==> config.mk <==
export PLATFORM = asap7
export DESIGN_NAME = sand_ram_write_arbiter
export DESIGN_NICKNAME = d
export VERILOG_FILES = /design/src/rtl/sand_pkg.sv /design/src/rtl/sand_req_fifo.sv /design/src/rtl/sand_ram_write_arbiter.sv
export SDC_FILE = /design/constraint.sdc
export NUM_CORES = 1
export LEC_CHECK = 0
export ABC_AREA = 1
export BUFFER_PORTS_ARGS = -buffer_cell BUFx2_ASAP7_75t_R
export CAP_MARGIN = 20
export CORE_UTILIZATION = 55
export CORNER = BC
export CTS_CLUSTER_SIZE = 12
export DETAILED_ROUTE_END_ITERATION = 10
export PLACE_DENSITY = 0.76
export SKIP_LAST_GASP = 1
export SLEW_MARGIN = 20
export SYNTH_ARGS = -nofsm -noshare
export SYNTH_HDL_FRONTEND = slang
export SYNTH_SLANG_ARGS = --single-unit
==> constraint.sdc <==
# times in ps, capacitances in fF
create_clock -name clk_i -period 440 [get_ports clk_i]
set_clock_uncertainty 20 [all_clocks]
set_input_delay 88 -clock clk_i [delete_from_list [all_inputs] [get_ports clk_i]]
set_output_delay 88 -clock clk_i [all_outputs]
set_load 1 [all_outputs]
==> src/rtl/sand_pkg.sv <==
// Shared types for the sand RAM write arbiter: write request record, arbiter states
// and default widths for the 640x480 single-bit game-state RAM.
package sand_pkg;

  localparam int SAND_ADDR_W  = 19;
  localparam int SAND_DATA_W  = 1;
  localparam int SAND_FIFO_D  = 8;

  typedef struct packed {
    logic [SAND_ADDR_W-1:0] addr;
    logic [SAND_DATA_W-1:0] data;
  } ram_wr_req_t;

  typedef enum logic [1:0] {
    ARB_IDLE  = 2'd0,
    ARB_GST   = 2'd1,
    ARB_DRAIN = 2'd2
  } arb_state_t;

  function automatic int sand_cnt_w(input int depth);
    return $clog2(depth) + 1;
  endfunction

endpackage

==> src/rtl/sand_req_fifo.sv <==
// Synchronous request FIFO with flush; head data is combinational.
// DEPTH must be a power of two so the pointers wrap on their own width.
module sand_req_fifo
  import sand_pkg::*;
#(
  parameter int  DEPTH = SAND_FIFO_D,
  parameter type req_t = ram_wr_req_t
) (
  input  logic                         clk_i,
  input  logic                         reset_n_i,
  input  logic                         push_i,
  input  req_t                         wdata_i,
  input  logic                         pop_i,
  input  logic                         flush_i,
  output req_t                         rdata_o,
  output logic                         full_o,
  output logic                         empty_o,
  output logic [$clog2(DEPTH):0]       count_o
);

  localparam int PW = $clog2(DEPTH);
  localparam int CW = PW + 1;

  req_t          mem_q [DEPTH];
  logic [PW-1:0] wr_ptr_q, wr_ptr_d;
  logic [PW-1:0] rd_ptr_q, rd_ptr_d;
  logic [CW-1:0] cnt_q, cnt_d;
  logic          do_push, do_pop;

  assign full_o  = (cnt_q == CW'(DEPTH));
  assign empty_o = (cnt_q == '0);
  assign count_o = cnt_q;
  assign rdata_o = mem_q[rd_ptr_q];

  // flush wins over both push and pop so nothing survives a screen clear
  assign do_push = push_i && !full_o  && !flush_i;
  assign do_pop  = pop_i  && !empty_o && !flush_i;

  always_comb begin
    wr_ptr_d = wr_ptr_q;
    rd_ptr_d = rd_ptr_q;
    cnt_d    = cnt_q;
    if (flush_i) begin
      wr_ptr_d = '0;
      rd_ptr_d = '0;
      cnt_d    = '0;
    end else begin
      if (do_push) wr_ptr_d = wr_ptr_q + 1'b1;
      if (do_pop)  rd_ptr_d = rd_ptr_q + 1'b1;
      case ({do_push, do_pop})
        2'b10:   cnt_d = cnt_q + 1'b1;
        2'b01:   cnt_d = cnt_q - 1'b1;
        default: cnt_d = cnt_q;
      endcase
    end
  end

  always_ff @(posedge clk_i or negedge reset_n_i) begin
    if (!reset_n_i) begin
      wr_ptr_q <= '0;
      rd_ptr_q <= '0;
      cnt_q    <= '0;
    end else begin
      wr_ptr_q <= wr_ptr_d;
      rd_ptr_q <= rd_ptr_d;
      cnt_q    <= cnt_d;
    end
  end

  always_ff @(posedge clk_i) begin
    if (do_push) mem_q[wr_ptr_q] <= wdata_i;
  end

endmodule

==> src/rtl/sand_ram_write_arbiter.sv <==
// Merges game-state updates (priority, never stall) and buffered user draws into one
// registered RAM write port. Optional counters under SAND_ARB_STATS_EN.
module sand_ram_write_arbiter
  import sand_pkg::*;
#(
  parameter int ADDR_WIDTH = SAND_ADDR_W,
  parameter int DATA_WIDTH = SAND_DATA_W,
  parameter int FIFO_DEPTH = SAND_FIFO_D
) (
  input  logic                          clk_i,
  input  logic                          reset_n_i,
  input  logic                          gst_wr_en_i,
  input  logic [ADDR_WIDTH-1:0]         gst_wr_addr_i,
  input  logic [DATA_WIDTH-1:0]         gst_wr_data_i,
  input  logic                          draw_valid_i,
  input  logic [ADDR_WIDTH-1:0]         draw_addr_i,
  input  logic [DATA_WIDTH-1:0]         draw_data_i,
  output logic                          draw_ready_o,
  input  logic                          flush_i,
  output logic                          ram_wr_en_o,
  output logic [ADDR_WIDTH-1:0]         ram_wr_addr_o,
  output logic [DATA_WIDTH-1:0]         ram_wr_data_o,
`ifdef SAND_ARB_STATS_EN
  output logic [15:0]                   stall_cnt_o,
  output logic [15:0]                   starve_cnt_o,
`endif
  output logic [$clog2(FIFO_DEPTH):0]   fifo_count_o
);

  typedef struct packed {
    logic [ADDR_WIDTH-1:0] addr;
    logic [DATA_WIDTH-1:0] data;
  } arb_req_t;

  arb_state_t state_q, state_d;
  arb_req_t   wr_q, wr_d, head;
  logic       rdy_en_q;
  logic       fifo_full, fifo_empty, push, pop;

  // keeps ready low through reset and until the first clock after release
  always_ff @(posedge clk_i or negedge reset_n_i) begin
    if (!reset_n_i) rdy_en_q <= 1'b0;
    else            rdy_en_q <= 1'b1;
  end

  assign draw_ready_o = rdy_en_q && !fifo_full && !flush_i;
  assign push         = draw_valid_i && draw_ready_o;

  sand_req_fifo #(
    .DEPTH (FIFO_DEPTH),
    .req_t (arb_req_t)
  ) u_fifo (
    .clk_i     (clk_i),
    .reset_n_i (reset_n_i),
    .push_i    (push),
    .wdata_i   ({draw_addr_i, draw_data_i}),
    .pop_i     (pop),
    .flush_i   (flush_i),
    .rdata_o   (head),
    .full_o    (fifo_full),
    .empty_o   (fifo_empty),
    .count_o   (fifo_count_o)
  );

  // state_q names the source of the write currently on the RAM port
  always_ff @(posedge clk_i or negedge reset_n_i) begin
    if (!reset_n_i) begin
      state_q <= ARB_IDLE;
      wr_q    <= '0;
    end else begin
      state_q <= state_d;
      wr_q    <= wr_d;
    end
  end

  always_comb begin
    state_d = ARB_IDLE;
    if (gst_wr_en_i)                  state_d = ARB_GST;
    else if (!fifo_empty && !flush_i) state_d = ARB_DRAIN;
  end

  always_comb begin
    pop  = 1'b0;
    wr_d = '0;
    case (state_d)
      ARB_GST:   wr_d = {gst_wr_addr_i, gst_wr_data_i};
      ARB_DRAIN: begin
        pop  = 1'b1;
        wr_d = head;
      end
      default:   wr_d = '0;
    endcase
  end

  assign ram_wr_en_o   = (state_q != ARB_IDLE);
  assign ram_wr_addr_o = wr_q.addr;
  assign ram_wr_data_o = wr_q.data;

`ifdef SAND_ARB_STATS_EN
  logic [15:0] stall_q, starve_q;

  always_ff @(posedge clk_i or negedge reset_n_i) begin
    if (!reset_n_i) begin
      stall_q  <= '0;
      starve_q <= '0;
    end else begin
      if (draw_valid_i && !draw_ready_o && stall_q != 16'hFFFF)
        stall_q <= stall_q + 16'd1;
      if (!fifo_empty && gst_wr_en_i && starve_q != 16'hFFFF)
        starve_q <= starve_q + 16'd1;
    end
  end

  assign stall_cnt_o  = stall_q;
  assign starve_cnt_o = starve_q;
`endif

endmodule

==> impl_metrics.toml, run 1 <==
[outcome]
status = "complete, no violations"

[route]
drt_pre_antenna_iters = 4
drt-total-wl_mm = 2.407
wl_m4_um = 229
vias = 8259
vias_per_cell = 7.251
drtIter0Drc = 142
route.m3.wl_mm = 1.089
remaining_drc_errors = 0
wire_per_inst_um = 2.113
ant_nets = 0
dr.max_layer_used = "M5"
drt-m2-wl_mm = 1.029

[global_route]
grt_pass1_wl_mm = 3.849
grt.total_usage_pct = 9.930
grt_max_degree = 83
gr-total-overflow = 0
grt_pass1_vias = 7548

[pwr]
peakVddDrop_uv = 9753
p_leak_nw = 88.19
seqPwrFrac_pct = 42.6
switching_share_pct = 32.14
intPower_mw = 1.364
netSwitchingPower_mw = 0.6460
p_per_area_nw_per_um2 = 14420
p_comb_share_pct = 30.2
p_clk_share_pct = 27.2

[layout]
area_delta_synth_final_pct = 8.772
drive_gt1_share_pct = 28.82
nets = 1060
num_antenna_cells = 0

[synth]
synth_flop_cell = "DFFHQNx1"
synth.area.top_cells = "DFFHQNx1, NAND2x1, OA21x2"
synth_top_area_share_pct = 36.41
synth_async_sr_flop_share_pct = 17.10
synth.avg_cell_area_um2 = 0.1353
synth_common_cells = "NAND2x1, AO21x1, OA21x2, DFFHQNx1, INVx1"
seq_area_frac_synth_pct = 46.17
ys_warn_count = 1
yosys_register_bits = 193
synth_most_common_cell = "NAND2x1"
synth_area_um2 = 128.1
synth_cell_type_count = 24
yosys.area.top_type = "DFFHQNx1"
netlist_instances = 947

[setup_path]
slowest_stage = "DFFASRHQNx1"
cp_max_fo = 5
cp-end-kind = "output port"
start_kind = "flop"
crit_chain = "INVx3 -> NOR2x2 -> AOI21x1 -> BUFx2"
worstPathArrival_ps = 191
worstSetupPathType = "flop to output port"
critPathMaxStageDelay_ps = 62
crit_required_ps = 332

[clock_tree]
clockRootBuffer = "BUFx4"
cts_resized = 0
cts_tree = "done"
htreeDepth = 4
cts.clk_slew.worst_paths_ps = 14
cts_setup_buffers = 0
holdBufCountCts = 0
clock_latency_ps = 63
cts_sinks = 193
numCtsBuffers = 17
cts_buffer_depth = 2

[timing]
min_period_ps = 298.9
setup_viol = 0
rsz0062_at_grt = "no"
hold_viol = 0
fin_ws_ps = 141.1
max_freq_mhz = 3345
whs_ps = 5.292
slew_headroom_pct = 8.768
tns_ps = 0
tightestPinTransition_ps = 291.9
maxSlewViolCount = 0
fin_crit_sh_pct = 67.94

[die]
start_util_pct = 55.66
die_width_um = 17.26
die_area_um2 = 298.0
chipHeight_um = 17.26
io_pins = 71
rows = 56
fp.coreArea_um2 = 230.2

[placement]
dp_slack_ps = 115.7
hpwl_mm = 1.521
place_congestion = 0.5538
portBuffers = 70

[hold_path]
min_path_type = "input pin to flop"

[job]
drv_cap = 0
power groups by stage:
stage | sequential [mW] | clock, mW | combinational [mW]
finish | 0.856 | 0.547 | 0.607
global placement | 0.877 | 0 | 0.603
floorplan | 0.870 | 0 | 0.535
detailed placement | 0.877 | 0 | 0.607
global route | 0.861 | 0.570 | 0.635
CTS | 0.856 | 0.551 | 0.609
metal layers:
metal  vias up  GRT usage, %
M7           -             0
M6           0             0
M5           0         2.318
M4          55         2.292
M3         413         18.40
M2        4540         25.91
M1        3251             -
cell type report:
type                    count  area [µm²]
multi-input cells         630       60.55
clock buffers              21       4.184
tie cells                  34       1.487
inverters                  56       2.508
well taps                 112       3.266
clock inverters            11       1.720
fillers                  1195       90.86
repair buffers             82       6.503
flip-flops and latches    193       59.17
logic make-up after synthesis:
family / share of synthesized area (%)
other: 0.03413
DFF: 46.17
and+or+nand+nor: 17.16
adders and majority gates: 0.1593
xor gates and xnor gates: 0.6258
buffers and inverters: 6.542
AOI/OAI and AO/OA: 29.31
layout by cell type (no fill, tap or decap), types with 4 or more instances in the layout:
cell type    instances
BUFx2               70
BUFx3                7
NAND2x2              4
BUFx6f               4
OAI22x1             21
BUFx10              17
INVx1               53
OAI21x1             28
AND2x2               4
DFFHQNx1           160
XOR2x2               4
OA21x2             162
NOR2x1              13
DFFASRHQNx1         33
AO21x1             164
NOR2x2               4
TIEHIx1             34
AND3x1              26
NAND2x1            195
state kept, by name (all words and copies together), names as in the netlist:
name and cells:
rdy_en_q 1, u_fifo.mem_q 160, u_fifo.count_o 4, u_fifo.rd_ptr_q 3, state_q 2, ram_wr_addr_o 19, ram_wr_data_o 1, u_fifo.wr_ptr_q 3
metrics by stage:
stage | area [µm²] | total power [mW] | instances | util, %
after global placement | 133.3 | 1.480 | 1106 | 57.88
after floorplan | 129.6 | 1.405 | 980 | -
after CTS | 139.4 | 2.015 | 1139 | 60.54
after global routing | 139.4 | 2.066 | 1139 | 60.54
after detailed placement | 133.5 | 1.484 | 1107 | 57.97
final | 139.4 | 2.010 | 1139 | 60.54
worst paths after layout:
check,from,to,slack (ps),cells after the start
worst max-delay path,u_fifo.count_o[2],draw_ready_o,141,4
worst min-delay path,gst_wr_en_i,state_q[0],5,1
worst max register to register,u_fifo.rd_ptr_q[0],ram_wr_addr_o[18],147,6
worst min register to register,u_fifo.count_o[1],u_fifo.count_o[1],24,1
max in group asynchronous,reset_n_i,ram_wr_addr_o[13],352,1
min in group asynchronous,reset_n_i,ram_wr_data_o,19,1
critical path, delay by kind of cell, from the launching register on:
family	cells	cell delay, ps
AOI/OAI and AO/OA	1	19
buffers and inverters	2	36
and+or+nand+nor	1	9
DFF	1	62
(Power assumes the default switching activity.)
==> run 2: changes to the inputs <==
--- a/config.mk
+++ b/config.mk
@@ -5,7 +5,7 @@
 export SDC_FILE = /design/constraint.sdc
 export NUM_CORES = 1
 export LEC_CHECK = 0
-export ABC_AREA = 1
+export ABC_AREA = 0
 export BUFFER_PORTS_ARGS = -buffer_cell BUFx2_ASAP7_75t_R
 export CAP_MARGIN = 20
 export CORE_UTILIZATION = 55
==> constraint.sdc (replaced) <==
# times in ps, capacitances in fF
create_clock -name clk_i -period 282 [get_ports clk_i]
set_clock_uncertainty 20 [all_clocks]
set_input_delay 56.4 -clock clk_i [delete_from_list [all_inputs] [get_ports clk_i]]
set_output_delay 56.4 -clock clk_i [all_outputs]
set_load 1 [all_outputs]
==> run 2 against run 1 <==
Net effect:
- wire length is 3.8% lower
- count of clock-buffer cells in the layout rose by 2
- critical endpoint is now u_fifo.count_o[2]
- critical path type is now flop to flop
- combinational power is 6.4% higher
- hold slack improved by 1.4 ps
==> impl_metrics.toml, run 2 <==
[route]
vias = 8338
drt-total-wl_mm = 2.315
ant_nets = 0
drt-m2-wl_um = 956
wire_per_inst_um = 1.913
drtIter0Drc = 238
remaining_drc_errors = 0
vias_per_cell = 6.891
wl_m4_um = 220
route.m3.wl_mm = 1.097
drt_pre_antenna_iters = 4

[timing]
max_freq_mhz = 3840
fin_ws_ps = 21.60
rsz0062_at_grt = "no"
slew_headroom_pct = 65.08
min_period_ps = 260.4
tns_ps = 0
hold_viol = 0
fin_crit_sh_pct = 92.34
setup_viol = 0
tightestPinTransition_ps = 111.7
maxSlewViolCount = 0

[setup_path]
critPathMaxStageDelay_ps = 59
cp_max_fo = 5
r2r_cells = 8
worstSetupPathType = "flop to flop"
crit_buf_inv = 1
cp-startpoint = "u_fifo.count_o[0]"
cp-end-kind = "flop"
cp.depth = 8
worstPathArrival_ps = 291
start_kind = "flop"
r2r-start = "u_fifo.count_o[0]"
reg2reg_to = "u_fifo.count_o[2]"
crit_required_ps = 312
crit_family = "simple AND/OR/NAND/NOR gates"
reg2reg_slack_ps = 22
slowest_stage = "DFFASRHQNx1"
endpoint = "u_fifo.count_o[2]"
crit_chain = "AND4x1 -> OR3x1 -> NOR2x1 -> FAx1 -> INVx1 -> AND3x1 -> AO211x2 -> OA21x2"

[global_route]
grt_pass1_wl_mm = 3.701
grt_max_degree = 80
grt.total_usage_pct = 9.966
gr-total-overflow = 0
grt_pass1_vias = 7714

[die]
fp.coreArea_um2 = 222.9
die_area_um2 = 291.7
rows = 55
io_pins = 71
die_width_um = 17.08
chipHeight_um = 17.08
start_util_pct = 56.11

[clock_tree]
cts_buffer_depth = 2
htreeDepth = 4
cts_tree = "done"
numCtsBuffers = 17
clockRootBuffer = "BUFx4"
cts.clk_slew.worst_paths_ps = 15
cts_setup_buffers = 0
cts_sinks = 193
clock_latency_ps = 63

[outcome]
status = "complete, no violations"

[synth]
yosys_register_bits = 193
synth_most_common_cell = "NOR2x1"
synth.avg_cell_area_um2 = 0.1321
synth_top_area_share_pct = 37.30
seq_area_frac_synth_pct = 47.30
synth_async_sr_flop_share_pct = 17.10
synth_cell_type_count = 32
synth_area_um2 = 125.1
synth_common_cells = "NOR2x1, DFFHQNx1, AO21x1, INVx1, NAND2x1"
synth_flop_cell = "DFFHQNx1"
synth.area.top_cells = "DFFHQNx1, NOR2x1, DFFASRHQNx1"
ys_warn_count = 1
netlist_instances = 947
yosys.area.top_type = "DFFHQNx1"

[layout]
postLayoutCellArea_um2 = 142.1
num_antenna_cells = 0
nets = 1133
area_delta_synth_final_pct = 13.61
final_cell_mix = "NOR2x1, DFFHQNx1, AO21x1"
largest_register_ffs = 160
final_common_cell = "NOR2x1"
top_register = "u_fifo.mem_q"
final_core_util_pct = 63.75
drive_gt1_share_pct = 28.45

[pwr]
finalPower_mw = 2.769
peakVddDrop_uv = 7070
p_per_area_nw_per_um2 = 19490
p_leak_nw = 87.40

[placement]
place_congestion = 0.5635
portBuffers = 70
post_dp_cell_area_um2 = 131.7
hpwl_mm = 1.418
dp_slack_ps = 23.37

[hold_path]
min_path_type = "input pin to flop"

[job]
drv_cap = 0
## run 2: worst register-to-register path, stage delays in order, from the launching register on
cell and delay (ps):
DFFASRHQNx1 59, AND4x1 27, OR3x1 33, NOR2x1 21
FAx1 21, INVx1 11, AND3x1 22, AO211x2 20
OA21x2 15
## run 2: area by class of cell
type / instances / area (µm²)
tap: 110 / 3.208
fill: 1118 / 80.82
sequential: 193 / 59.17
tie: 34 / 1.487
multi-input combinational: 572 / 55.42
clock inverter: 9 / 0.8019
clock buffer: 23 / 4.899
timing repair buffer: 154 / 12.09
inverter: 115 / 5.045
## run 2: power by group
group / switching [mW] / internal (mW) / total (mW)
sequential: 0.0783 / 1.14 / 1.22
clock: 0.395 / 0.508 / 0.904
combinational: 0.312 / 0.333 / 0.646
## run 2: timing repair
action / CTS / global route
hold endpoints to repair: 214 / 0
hold buffers: 65 / 0
resized for setup: 0 / 0
## run 2: worst min-delay path by stage
stage                               end  depth (start not counted)           startpoint  slack [ps]
floorplan              ram_wr_addr_o[0]                          0            reset_n_i          19
global placement     u_fifo.mem_q[1][3]                          2   u_fifo.mem_q[1][3]          26
detailed placement  u_fifo.mem_q[0][11]                          2  u_fifo.mem_q[0][11]          26
CTS                 u_fifo.mem_q[0][19]                          3      draw_addr_i[18]           6
global route        u_fifo.mem_q[0][14]                          3      draw_addr_i[13]           5
finish              u_fifo.mem_q[0][19]                          3      draw_addr_i[18]           7
## run 2: logic make-up (layout without fill, tap and decap cells)
logic type / count (synthesis) / in the layout / share of synthesized area (%)
XOR/XNOR: 5 / 5 / 0.6411
buffers and inverters: 181 / 301 / 8.358
other: 1 / 34 / 0.03497
AND/OR/NAND/NOR: 294 / 294 / 21.32
AO/OA/AOI/OAI: 272 / 272 / 22.18
adder cells (fa/ha/maj): 1 / 1 / 0.1632
flip-flops: 193 / 193 / 47.30
## run 2: metrics by stage
stage	instances	hold slack, ps
floorplan	980	19.50
global placement	1113	25.81
detailed placement	1113	26.29
CTS	1210	5.598
global route	1210	4.654
finish	1210	6.702
## run 2: metal layers
metal | GRT usage [%] | part of all wire (%) | vias up
M7 | 0 | 0 | -
M6 | 0 | 0 | 0
M5 | 2.304 | 1.7 | 0
M4 | 2.429 | 9.5 | 46
M3 | 20.21 | 47 | 410
M2 | 23.75 | 41 | 4522
M1 | - | - | 3360
